`config.mk`:
```
export PLATFORM = ihp-sg13g2
export DESIGN_NAME = line_clear_ctrl
export DESIGN_NICKNAME = d
export VERILOG_FILES = /design/src/rtl/line_clear_ctrl.sv
export SDC_FILE = /design/constraint.sdc
export NUM_CORES = 1
export LEC_CHECK = 0
export BUFFER_PORTS_ARGS = -buffer_cell sg13g2_buf_2
export CAP_MARGIN = 20
export CORE_MARGIN = 20
export CORE_UTILIZATION = 45
export DETAILED_ROUTE_END_ITERATION = 7
export PLACE_DENSITY = 0.68
export SYNTH_ARGS = -nofsm -noshare
export SYNTH_HDL_FRONTEND = slang
export SYNTH_SLANG_ARGS = --single-unit
```
`constraint.sdc`:
```
create_clock -name Clk -period 4.6 [get_ports Clk]
set_input_delay 0.23 -clock Clk [delete_from_list [all_inputs] [get_ports Clk]]
set_output_delay 0.23 -clock Clk [all_outputs]
set_load 0.1 [all_outputs]
```
`src/rtl/line_clear_ctrl.sv`:
```
// line_clear_ctrl
// Runs the row-clear pass that follows a piece lock. The rows touched by the
// piece (lock_row_lo..lock_row_hi) are scanned bottom-up for full rows. Any
// surviving row is copied down over the cleared ones with a read/modify/write
// pass, and the vacated rows at the top are zero-filled. The renderer receives
// the clear_row / row_to_clear / num_rows_to_clear notification, and a
// saturating running line total is kept.
//
// Optional build macro: LINE_CLEAR_EARLY_EXIT_EN
//   When defined, the scan stops at the first empty row above the piece once
//   at least one row was cleared. The remaining rows are then zero-filled
//   directly instead of being read. The final board contents are the same in
//   both builds.
//
// RAM write strobe/address/data are decoded combinationally from the current
// state. The copy-down write must use rd_data in the same cycle it becomes
// valid. Every other output comes straight from a flop.

module line_clear_ctrl_chk #(
   parameter int BOARD_H = 20,
   parameter int ROW_AW  = 5
) (
   input logic              Clk,
   input logic              Reset_n,
   input logic              busy,
   input logic              done,
   input logic              rd_en,
   input logic [ROW_AW-1:0] rd_addr,
   input logic              wr_en,
   input logic [ROW_AW-1:0] wr_addr,
   input logic              clear_row,
   input logic [2:0]        num_rows_to_clear
);

   localparam logic [ROW_AW:0] BOARD_H_EXT = (ROW_AW+1)'(BOARD_H);

   a_done_not_busy : assert property (@(posedge Clk) disable iff (!Reset_n)
      !(busy && done));

   a_no_rdwr_same_row : assert property (@(posedge Clk) disable iff (!Reset_n)
      !(rd_en && wr_en && (rd_addr == wr_addr)));

   a_rd_only_busy : assert property (@(posedge Clk) disable iff (!Reset_n)
      rd_en |-> busy);

   a_wr_only_busy : assert property (@(posedge Clk) disable iff (!Reset_n)
      wr_en |-> busy);

   a_rd_in_range : assert property (@(posedge Clk) disable iff (!Reset_n)
      rd_en |-> ({1'b0, rd_addr} < BOARD_H_EXT));

   a_wr_in_range : assert property (@(posedge Clk) disable iff (!Reset_n)
      wr_en |-> ({1'b0, wr_addr} < BOARD_H_EXT));

   a_clear_with_done : assert property (@(posedge Clk) disable iff (!Reset_n)
      clear_row |-> done);

   a_clear_count_range : assert property (@(posedge Clk) disable iff (!Reset_n)
      clear_row |-> ((num_rows_to_clear >= 3'd1) && (num_rows_to_clear <= 3'd4)));

endmodule

module line_clear_ctrl #(
   parameter int BOARD_W = 10,
   parameter int BOARD_H = 20,
   parameter int ROW_AW  = 5
) (
   input  logic               Clk,
   input  logic               Reset_n,
   input  logic               lock_valid,
   input  logic [ROW_AW-1:0]  lock_row_lo,
   input  logic [ROW_AW-1:0]  lock_row_hi,
   output logic               busy,
   output logic               done,
   output logic               rd_en,
   output logic [ROW_AW-1:0]  rd_addr,
   input  logic [BOARD_W-1:0] rd_data,
   output logic               wr_en,
   output logic [ROW_AW-1:0]  wr_addr,
   output logic [BOARD_W-1:0] wr_data,
   output logic               clear_row,
   output logic [ROW_AW-1:0]  row_to_clear,
   output logic [2:0]         num_rows_to_clear,
   output logic [15:0]        lines_total
);

   localparam logic [2:0] ST_IDLE = 3'd0;
   localparam logic [2:0] ST_RD   = 3'd1;
   localparam logic [2:0] ST_CHK  = 3'd2;
   localparam logic [2:0] ST_FILL = 3'd3;
   localparam logic [2:0] ST_DONE = 3'd4;

   // Widened by one bit so a board that exactly fills the address space
   // still compares correctly.
   localparam logic [ROW_AW:0] BOARD_H_EXT = (ROW_AW+1)'(BOARD_H);

   // A request is usable when lo <= hi, hi is on the board and the span is
   // at most four rows (the tallest piece).
   function automatic logic req_ok(input logic [ROW_AW-1:0] lo,
                                   input logic [ROW_AW-1:0] hi);
      logic ok;
      if (lo > hi) begin
         ok = 1'b0;
      end else if ({1'b0, hi} >= BOARD_H_EXT) begin
         ok = 1'b0;
      end else if ((hi - lo) > ROW_AW'(3)) begin
         ok = 1'b0;
      end else begin
         ok = 1'b1;
      end
      return ok;
   endfunction

   // The line counter sticks at its maximum instead of wrapping.
   function automatic logic [15:0] sat_add16(input logic [15:0] a,
                                             input logic [2:0]  b);
      logic [16:0] sum;
      logic [15:0] res;
      sum = {1'b0, a} + {14'd0, b};
      if (sum[16]) begin
         res = 16'hFFFF;
      end else begin
         res = sum[15:0];
      end
      return res;
   endfunction

   // A row counts as full only when every cell is set.
   function automatic logic row_is_full(input logic [BOARD_W-1:0] row);
      return &row;
   endfunction

   // Pass state
   logic [2:0]         state_q, state_d;
   logic [ROW_AW-1:0]  src_q, src_d;        // row being scanned
   logic [ROW_AW-1:0]  dst_q, dst_d;        // next row to be written
   logic [ROW_AW-1:0]  lo_q, lo_d;          // top of the piece span
   logic [2:0]         shift_q, shift_d;    // full rows found so far
   logic [ROW_AW-1:0]  lowest_q, lowest_d;  // first (lowest) full row

   // Registered outputs
   logic               busy_q, busy_d;
   logic               done_q, done_d;
   logic               rd_en_q, rd_en_d;
   logic [ROW_AW-1:0]  rd_addr_q, rd_addr_d;
   logic               clear_row_q, clear_row_d;
   logic [ROW_AW-1:0]  row_to_clear_q, row_to_clear_d;
   logic [2:0]         num_q, num_d;
   logic [15:0]        lines_total_q, lines_total_d;

   // Combinational RAM write decode and scan helpers
   logic               row_full_s;
   logic               early_exit_s;
   logic               wr_en_s;
   logic [ROW_AW-1:0]  wr_addr_s;
   logic [BOARD_W-1:0] wr_data_s;

   // Next-state, scan bookkeeping and RAM-write decode for the clear pass
   always_comb begin
      state_d      = state_q;
      src_d        = src_q;
      dst_d        = dst_q;
      lo_d         = lo_q;
      shift_d      = shift_q;
      lowest_d     = lowest_q;
      row_full_s   = 1'b0;
      early_exit_s = 1'b0;
      wr_en_s      = 1'b0;
      wr_addr_s    = '0;
      wr_data_s    = '0;

      case (state_q)
         ST_IDLE: begin
            if (lock_valid) begin
               if (req_ok(lock_row_lo, lock_row_hi)) begin
                  src_d    = lock_row_hi;
                  dst_d    = lock_row_hi;
                  lo_d     = lock_row_lo;
                  shift_d  = 3'd0;
                  lowest_d = '0;
                  state_d  = ST_RD;
               end else begin
                  // Rejected request: finish at once with nothing cleared.
                  shift_d  = 3'd0;
                  state_d  = ST_DONE;
               end
            end else begin
               state_d = ST_IDLE;
            end
         end

         ST_RD: begin
            state_d = ST_CHK;
         end

         ST_CHK: begin
            // Rows above the piece can never be cleared by this lock.
            row_full_s = row_is_full(rd_data) && (src_q >= lo_q);
            if (row_full_s) begin
               shift_d = shift_q + 3'd1;
               if (shift_q == 3'd0) begin
                  lowest_d = src_q;
               end else begin
                  lowest_d = lowest_q;
               end
            end else begin
               if (shift_q != 3'd0) begin
                  // Surviving row drops down over the cleared rows.
                  wr_en_s   = 1'b1;
                  wr_addr_s = dst_q;
                  wr_data_s = rd_data;
               end else begin
                  // Nothing cleared yet: the row is already in place.
                  wr_en_s   = 1'b0;
               end
               dst_d = dst_q - ROW_AW'(1);
            end

`ifdef LINE_CLEAR_EARLY_EXIT_EN
            // Above the piece, an empty row means everything further up
            // is empty too, so the rest is a plain zero-fill.
            early_exit_s = !row_full_s && (shift_q != 3'd0) && (src_q < lo_q)
                           && (rd_data == '0);
`else
            early_exit_s = 1'b0;
`endif

            if ((src_q == lo_q) && (shift_d == 3'd0)) begin
               state_d = ST_DONE;
            end else if (early_exit_s) begin
               if (dst_q == '0) begin
                  state_d = ST_DONE;
               end else begin
                  state_d = ST_FILL;
               end
            end else if ((src_q == '0) && (shift_d != 3'd0)) begin
               state_d = ST_FILL;
            end else begin
               src_d   = src_q - ROW_AW'(1);
               state_d = ST_RD;
            end
         end

         ST_FILL: begin
            wr_en_s   = 1'b1;
            wr_addr_s = dst_q;
            wr_data_s = '0;
            if (dst_q == '0) begin
               state_d = ST_DONE;
            end else begin
               dst_d   = dst_q - ROW_AW'(1);
               state_d = ST_FILL;
            end
         end

         ST_DONE: begin
            shift_d = 3'd0;
            state_d = ST_IDLE;
         end

         default: begin
            state_d = ST_IDLE;
         end
      endcase
   end

   // Output values for the state being entered, so each output is a flop
   always_comb begin
      busy_d  = (state_d == ST_RD) || (state_d == ST_CHK) || (state_d == ST_FILL);
      done_d  = (state_d == ST_DONE);
      rd_en_d = (state_d == ST_RD);
      if (rd_en_d) begin
         rd_addr_d = src_d;
      end else begin
         rd_addr_d = '0;
      end
      clear_row_d = done_d && (shift_d != 3'd0);
      if (clear_row_d) begin
         row_to_clear_d = lowest_d;
         num_d          = shift_d;
         lines_total_d  = sat_add16(lines_total_q, shift_d);
      end else begin
         row_to_clear_d = '0;
         num_d          = 3'd0;
         lines_total_d  = lines_total_q;
      end
   end

   // State and output registers with synchronous active-low reset
   always_ff @(posedge Clk) begin
      if (!Reset_n) begin
         state_q        <= ST_IDLE;
         src_q          <= '0;
         dst_q          <= '0;
         lo_q           <= '0;
         shift_q        <= 3'd0;
         lowest_q       <= '0;
         busy_q         <= 1'b0;
         done_q         <= 1'b0;
         rd_en_q        <= 1'b0;
         rd_addr_q      <= '0;
         clear_row_q    <= 1'b0;
         row_to_clear_q <= '0;
         num_q          <= 3'd0;
         lines_total_q  <= 16'd0;
      end else begin
         state_q        <= state_d;
         src_q          <= src_d;
         dst_q          <= dst_d;
         lo_q           <= lo_d;
         shift_q        <= shift_d;
         lowest_q       <= lowest_d;
         busy_q         <= busy_d;
         done_q         <= done_d;
         rd_en_q        <= rd_en_d;
         rd_addr_q      <= rd_addr_d;
         clear_row_q    <= clear_row_d;
         row_to_clear_q <= row_to_clear_d;
         num_q          <= num_d;
         lines_total_q  <= lines_total_d;
      end
   end

   assign busy              = busy_q;
   assign done              = done_q;
   assign rd_en             = rd_en_q;
   assign rd_addr           = rd_addr_q;
   assign wr_en             = wr_en_s;
   assign wr_addr           = wr_addr_s;
   assign wr_data           = wr_data_s;
   assign clear_row         = clear_row_q;
   assign row_to_clear      = row_to_clear_q;
   assign num_rows_to_clear = num_q;
   assign lines_total       = lines_total_q;

   line_clear_ctrl_chk #(
      .BOARD_H (BOARD_H),
      .ROW_AW  (ROW_AW)
   ) u_chk (
      .Clk               (Clk),
      .Reset_n           (Reset_n),
      .busy              (busy),
      .done              (done),
      .rd_en             (rd_en),
      .rd_addr           (rd_addr),
      .wr_en             (wr_en),
      .wr_addr           (wr_addr),
      .clear_row         (clear_row),
      .num_rows_to_clear (num_rows_to_clear)
   );

endmodule

```
==> flow_metrics.tcl, run 1 <==
set metrics [dict create \
    outcome "finished, violations left" \
    violations "max-fanout violations" \
    die_x_um 157 \
    synth.top_cells.by_area "dfrbpq_1 (46%), nor2_1 (5.0%), and2_1 (4.5%), o21ai_1 (3.8%), a221oi_1 (3.5%)" \
    drv_slew 0 \
    cts.repair.resized 0 \
    tritoncts "done" \
    layout.nets 577 \
    finalSetupViolCount 0 \
    area_growth_pct 23.6 \
    pin_count 72 \
    wirelength_mm 13.2 \
    layout-drive-gt1-share 0.159 \
    ff_latch_area_um2 2840 \
    cts_buffers 17 \
    tns_ns 0 \
    grt_pass1_wl_mm 20.6 \
    grt_max_degree 17 \
    final-hold-violation-count 0 \
    htreeDepth 4 \
    clkTransAtPathRegs_ns 0.03 \
    synth_area_leader_cell "dfrbpq_1" \
    yosysTopAreaCellShare 0.458 \
    wire_per_inst_um 23.6 \
    finalPower_w 0.00116 \
    place_area_um2 7240 \
    post-cts-setup-buffers 0 \
    dieHeight_um 157 \
    layout_min_cycle_time_ns 2.62 \
    synth_area_um2 6200 \
    leakage_nw 384 \
    grt_usage 0.0738 \
    required_ns 4.79 \
    stdcell_area_um2 7660 \
    synth_most_common_cell "dfrbpq_1" \
    path_max_fanout 8 \
    start_util 0.467 \
    drt_iter0_markers 261 \
    max-slew-margin-rel 0.842 \
    hp-class "input port to register" \
    syn_area_per_cell_um2 15.2 \
    finalClockSkew_ns 0.00615 \
    synth-seq-cells 58 \
    synth-seq-area-share 0.458 \
    dp_hpwl_mm 10.6 \
    synth_common_cells "dfrbpq_1 (58), nor2_1 (43), and2_1 (31)" \
    syn_inst 407 \
    fillCellCount 753 \
    antenna_found_initial 0 \
    ant_nets 0 \
    max_cap_viol_count 0 \
    ctsHoldBuffers 0 \
    cts_sinks 58 \
    drc 0 \
    yosys.cell_types.count 30 \
    vias_per_cell 5.87 \
    yosys_warnings 1 \
    crit_path_start_kind "register" \
    core_area_um2 13300 \
    crit_type "register to register" \
    multi_input_area_um2 3040 \
    rsz0062_at_grt "no" \
    root_buffer "buf_4" \
    irDropWorstVdd_mv 1.16 \
    cts_buffer_depth 2 \
    synth_ff_type "dfrbpq_1" \
    die_area_um2 24800 \
    worstPathArrival_ns 2.81 \
    numPortBuffers 71 \
    worstMarginPinSlew_ns 0.396 \
    overflow 0 \
    power.density_nw_per_um2 151 \
    grt_pass1_vias 3200 \
    tap-cell-count 0 \
    fanout_violations 1 \
    vias 3275 \
    end_kind "register" \
    num_rows 30 \
    finalWeightedCongestion 0.491 \
    clkLatencyLatePin_ns 0.33 \
    clock.fmax_ghz 0.382 \
    fin_crit_sh 0.570 \
    diodes 0 \
    drt_first_pass_iters 4 \
]
==> where the power goes <==
part	internal (W)	total, W	switching, W
Clock	0.000265	0.000414	0.000149
Combinational	0.0000193	0.0000537	0.0000344
Sequential	0.000687	0.000689	0.00000245
Total	0.000971	0.00116	0.000186
==> worst paths after layout <==
check                   startpoint                           end  slack, ns  cells past startpoint
min                        Reset_n         shift_q[1]$_SDFF_PN0_       0.14                      2
min reg2reg  dst_q[2]$_SDFFE_PN0P_         dst_q[2]$_SDFFE_PN0P_       0.32                      2
max reg2reg    src_q[2]$_SDFF_PN0_  lines_total[14]$_SDFFE_PN0P_       1.98                     12
max            src_q[2]$_SDFF_PN0_  lines_total[14]$_SDFFE_PN0P_       1.98                     12
==> state kept, by name (all words and copies together), names as in the netlist, 5 cells and up <==
signal / flops
lo_q: 5
rd_addr: 5
src_q: 5
lines_total: 16
row_to_clear: 5
dst_q: 5
lowest_q: 5
==> layout make-up <==
class / instances / area share
repair buffers: 91 / 0.103
multi-input cells: 302 / 0.397
flip-flops and latches: 58 / 0.371
clock buffers: 17 / 0.0511
tie cells: 58 / 0.0549
clock inverters: 6 / 0.00426
inverters: 26 / 0.0185
==> metal layers <==
layer,vias to the layer above,wire length (µm),global-route usage
Metal1,1716,-,-
Metal5,-,8,0
Metal4,2,454,0
Metal2,1463,6680,0.183
Metal3,94,6040,0.119
==> layout by cell type (no fill, tap or decap), types with 8 or more instances in the layout <==
cell / instances
and2_1: 31
a221oi_1: 15
a22oi_1: 12
nand4_1: 10
buf_2: 71
o21ai_1: 26
nand2b_1: 15
nor2_1: 43
tiehi: 58
nor2b_1: 17
nand3_1: 9
mux2_1: 9
dfrbpq_1: 58
nand2_1: 22
inv_1: 32
buf_1: 20
buf_8: 16
and3_1: 12
and4_1: 9
or2_1: 8
a21oi_1: 14
nor3_1: 20
==> cells by family after synthesis <==
logic type | Yosys count | synth area share
other | 1 | 0.00117
DFF | 58 | 0.458
xor gates and xnor gates | 6 | 0.0140
buffers and inverters | 46 | 0.0497
and+or+nand+nor | 214 | 0.324
AOI/OAI and AO/OA | 73 | 0.127
muxes | 9 | 0.0263
==> critical path, cell delays in order (launching register included) <==
cell	delay, ns
dfrbpq_1	0.22
nand2b_1	0.12
o21ai_1	0.11
a221oi_1	0.19
buf_1	0.17
or2_1	0.16
a221oi_1	0.37
o21ai_1	0.13
a221oi_1	0.34
buf_1	0.19
buf_1	0.17
nand3_1	0.14
a221oi_1	0.16
==> stage by stage <==
stage | worst slack, ns | cells | hold slack [ns] | util
global placement | 2.12 | 535 | 0.307 | 0.545
finish | 1.98 | 558 | 0.140 | 0.577
CTS | 1.99 | 558 | 0.135 | 0.577
detailed placement | 2.01 | 535 | 0.309 | 0.545
floorplan | 2.44 | 464 | 0.290 | -
global route | 1.69 | 558 | 0.125 | 0.577
(Power assumes the default switching activity.)
==> inputs of run 2 (changes only) <==
PLACE_DENSITY = 0.7   (was 0.68)
clock period = 2.3 ns   (was 4.6 ns; I/O delays follow)
==> run 2 against run 1 <==
  * The flow still finishes with violations (max-fanout violations)
  * Fmax rose by 21%
  * Clock skew rose by 0.0024 ns
  * Non-clock buffer count rose by 8
  * First-iteration DRC count fell by 19%
  * Power rose by 100%
  * Wire length fell by 0.19%
  * Via count fell by 1.4%
==> flow_metrics.tcl, run 2 (synthesis gave the netlist of run 1 again) <==
set metrics [dict create \
    outcome "finished, violations left" \
    violations "max-fanout violations" \
    dp_hpwl_mm 10.6 \
    grt_pass1_wl_mm 20.6 \
    htreeDepth 4 \
    final-hold-violation-count 0 \
    power.density_nw_per_um2 300 \
    area_growth_pct 24.8 \
    multi_input_area_um2 3040 \
    leakage_nw 383 \
    fin_crit_sh 0.942 \
    wirelength_mm 13.2 \
    place_ws_ns 0.0215 \
    largest_reg_flops 16 \
    cts_buffers 17 \
    ff_latch_area_um2 2840 \
    worstPathCellList "nand2b_1 > and3_1 > a221oi_1 > buf_1 > buf_1 > or2_1 > a221oi_1 > o21ai_1 > a221oi_1 > buf_2 > buf_2 > buf_2 > nor2_1 > nor4_1" \
    wire_per_inst_um 23.3 \
    cp_slowest_stage_delay_ns 0.23 \
    drc 0 \
    ant_nets 0 \
    end_kind "register" \
    num_rows 30 \
    grt_max_degree 17 \
    layout-drive-gt1-share 0.166 \
    worstPathArrival_ns 2.34 \
    max-slew-margin-rel 0.865 \
    die_area_um2 24800 \
    core_area_um2 13300 \
    fanout_violations 1 \
    utilization 0.583 \
    cp_top_family "compound AO/OA/AOI/OAI gates" \
    layout.nets 585 \
    layout_min_cycle_time_ns 2.17 \
    diodes 0 \
    irDropWorstVdd_mv 3.83 \
    crit_type "register to register" \
    finalClockSkew_ns 0.00858 \
    path_max_fanout 7 \
    clkLatencyLatePin_ns 0.33 \
    finalSetupViolCount 0 \
    vias 3230 \
    rsz0062_at_grt "no" \
    cts_sinks 58 \
    fillCellCount 747 \
    setup_slack_ns 0.133 \
    slowest_stage "dfrbpq_1" \
    die_x_um 157 \
    overflow 0 \
    cts_buffer_depth 2 \
    tns_ns 0 \
    grt_usage 0.0739 \
    pin_count 72 \
    clock.fmax_ghz 0.461 \
    drt_iter0_markers 211 \
    worstMarginPinSlew_ns 0.339 \
    dieHeight_um 157 \
    stdcell_count 566 \
    dp.cells 538 \
    root_buffer "buf_4" \
    tritoncts "done" \
    crit_path_start_kind "register" \
    numPortBuffers 71 \
    hp-class "input port to register" \
    required_ns 2.48 \
    worst-path-buf-inv 5 \
    drv_slew 0 \
    grt_pass1_vias 3171 \
    final_common_cell "buf_2" \
    vias_per_cell 5.71 \
    finalWeightedCongestion 0.489 \
    start_util 0.467 \
    tap-cell-count 0 \
    max_cap_viol_count 0 \
    layout_common_cells "buf_2 (76), dfrbpq_1 (58), tiehi (58)" \
    antenna_found_initial 0 \
    clkTransAtPathRegs_ns 0.03 \
    drt_first_pass_iters 5 \
]
run 2: final timing paths:
path                                startpoint                           end  slack, ns  cells after the start
hold reg to reg   lines_total[12]$_SDFFE_PN0P_  lines_total[12]$_SDFFE_PN0P_       0.31                      2
setup / recovery           src_q[1]$_SDFF_PN0_   lines_total[6]$_SDFFE_PN0P_       0.13                     14
hold / removal                  lock_row_hi[0]         dst_q[0]$_SDFFE_PN0P_       0.05                      3
setup reg to reg           src_q[1]$_SDFF_PN0_   lines_total[6]$_SDFFE_PN0P_       0.13                     14
run 2: stage by stage:
step	hold WS [ns]	total power, W	instance area, µm²
final	0.0484	0.00232	7740
after global routing	0.0464	0.00239	7740
after CTS	0.0390	0.00233	7700
after detailed placement	0.306	0.00150	7260
after global placement	0.303	0.00150	7260
after floorplan	0.220	0.00146	6620
run 2: worst register-to-register path, stage delays in order (launching register included):
cell and delay (ns):
dfrbpq_1 0.23, nand2b_1 0.12, and3_1 0.12, a221oi_1 0.13, buf_1 0.10, buf_1 0.10, or2_1 0.17, a221oi_1 0.20
o21ai_1 0.13, a221oi_1 0.18, buf_2 0.13, buf_2 0.10, buf_2 0.12, nor2_1 0.05, nor4_1 0.15
run 2: per-layer routing:
metal	routed length, µm	track usage	part of all wire	vias up
Metal5	16	0	0.0012	-
Metal2	6870	0.184	0.52	1430
Metal4	396	0.00187	0.030	2
Metal1	-	-	-	1732
Metal3	5870	0.118	0.45	66
run 2: final cells by class:
type	count	share of cell area
tie cells	58	0.0544
inverters	26	0.0183
flip-flops and latches	58	0.367
repair buffers	99	0.112
clock buffers	17	0.0506
clock inverters	6	0.00422
multi-input cells	302	0.393
run 2: report_power, final:
| part | switching, W | internal (W) |
|---|---|---|
| logic | 0.0000698 | 0.0000403 |
| registers | 0.00000456 | 0.00137 |
| clock network | 0.000302 | 0.000530 |
run 2: what timing repair did:
item / in CTS / in global routing
setup buffers: 0 / 4
setup endpoints to repair: 0 / 24
hold endpoints to repair: 1 / 0
resized for setup: 0 / 2
hold buffers: 1 / 0
==> inputs of run 3 (changes only) <==
PLACE_DENSITY = 0.68   (was 0.7)
clock period = 2.67 ns   (was 2.3 ns; I/O delays follow)
==> run 3 against run 2 <==
  * The run still ends with max-fanout violations unresolved
  * Worst hold slack better by 0.032 ns
  * Utilization down 0.40 points
  * Critical endpoint is now lines_total[14]$_SDFFE_PN0P_
  * Clock power down 14%
  * Combinational power down 15%
  * Via count up 0.37%
  * Die area unchanged
==> flow_metrics.tcl, run 3 (synthesis gave the netlist of run 1 again) <==
set metrics [dict create \
    outcome "finished, violations left" \
    violations "max-fanout violations" \
    max-slew-margin-rel 0.831 \
    stdcell_area_um2 7690 \
    antenna_found_initial 0 \
    grt_pass1_vias 3300 \
    grt_pass1_wl_mm 21.1 \
    layout-drive-gt1-share 0.159 \
    tap-cell-count 0 \
    ant_nets 0 \
    tritoncts "done" \
    final-hold-violation-count 0 \
    dieHeight_um 157 \
    layout_common_cells "buf_2 (71), dfrbpq_1 (58), tiehi (58)" \
    wire_per_inst_um 23.9 \
    whs_path_depth 3 \
    vias_per_cell 5.79 \
    cts_buffer_depth 2 \
    required_ns 2.86 \
    worstPathArrival_ns 2.67 \
    ctsHoldBuffers 1 \
    finalWeightedCongestion 0.489 \
    largest_reg_flops 16 \
    final_common_cell "buf_2" \
    pin_count 72 \
    clkTransAtPathRegs_ns 0.03 \
    irDropWorstVdd_mv 3.64 \
    drc 0 \
    crit_type "register to register" \
    max_cap_viol_count 0 \
    numPortBuffers 71 \
    grt_max_degree 17 \
    drv_slew 0 \
    root_buffer "buf_4" \
    area_growth_pct 23.9 \
    place_area_um2 7240 \
    clkLatencyLatePin_ns 0.33 \
    fillCellCount 760 \
    grt_usage 0.0754 \
    crit_path_start_kind "register" \
    finalClockSkew_ns 0.00398 \
    clock.fmax_ghz 0.402 \
    fanout_violations 1 \
    path_max_fanout 7 \
    cts.repair.resized 0 \
    layout.nets 579 \
    worstMarginPinSlew_ns 0.424 \
    num_rows 30 \
    die_x_um 157 \
    layout_min_cycle_time_ns 2.49 \
    power.density_nw_per_um2 260 \
    cts_sinks 58 \
    hp-class "input port to register" \
    dp_hpwl_mm 10.6 \
    post-cts-setup-buffers 0 \
    start_util 0.467 \
    drt_iter0_markers 187 \
    wirelength_mm 13.4 \
    core_area_um2 13300 \
    tns_ns 0 \
    overflow 0 \
    fin_crit_sh 0.931 \
    diodes 0 \
    cts_buffers 17 \
    htreeDepth 4 \
    leakage_nw 382 \
    rsz0062_at_grt "no" \
    reg2reg_depth 11 \
    end_kind "register" \
    vias 3242 \
    drt_first_pass_iters 4 \
    finalSetupViolCount 0 \
    die_area_um2 24800 \
]
run 3: layer usage:
layer,vias up,global-route usage,routed length (µm)
Metal5,-,0,0
Metal4,0,0,301
Metal3,63,0.118,6000
Metal2,1456,0.192,7080
Metal1,1723,-,-
run 3: report_power, final:
| group | total (W) | internal, W | switching (W) |
|---|---|---|---|
| Clock | 0.000718 | 0.000457 | 0.000260 |
| Sequential | 0.00119 | 0.00118 | 0.00000430 |
| Combinational | 0.0000932 | 0.0000340 | 0.0000591 |
| Total | 0.00200 | 0.00167 | 0.000324 |
run 3: per-stage QoR:
stage               hold slack (ns)  std cells  total power, W   util  setup WS [ns]
finish                       0.0805        560         0.00200  0.579          0.184
global route                 0.0559        560         0.00206  0.579        0.00604
CTS                          0.0651        560         0.00201  0.579          0.229
detailed placement            0.309        536         0.00129  0.545          0.245
global placement              0.306        536         0.00129  0.545          0.359
floorplan                     0.239        464         0.00126      -          0.509
run 3: layout make-up:
cell class,instances,area [µm²],area share
Inverter,26,142,0.0184
Sequential cell,58,2840,0.370
Multi-Input combinational cell,302,3040,0.396
Timing Repair Buffer,93,813,0.106
Tie cell,58,421,0.0548
Clock inverter,6,32.7,0.00425
Clock buffer,17,392,0.0510
run 3: worst paths after layout:
check	endpoint	startpoint	slack (ns)
max	lines_total[14]$_SDFFE_PN0P_	src_q[1]$_SDFF_PN0_	0.18
min	lo_q[0]$_SDFFE_PN0P_	lock_row_lo[0]	0.08
max reg2reg	lines_total[14]$_SDFFE_PN0P_	src_q[1]$_SDFF_PN0_	0.18
min reg2reg	dst_q[3]$_SDFFE_PN0P_	dst_q[3]$_SDFFE_PN0P_	0.32
run 3: worst max-delay path: stages, from the launching register on:
cell and delay [ns]:
dfrbpq_1 0.23, nand2b_1 0.12, and3_1 0.09, a221oi_1 0.37
o21ai_1 0.21, a221oi_1 0.40, o21ai_1 0.14, a221oi_1 0.19
buf_1 0.15, buf_1 0.14, nand3_1 0.13, a221oi_1 0.17
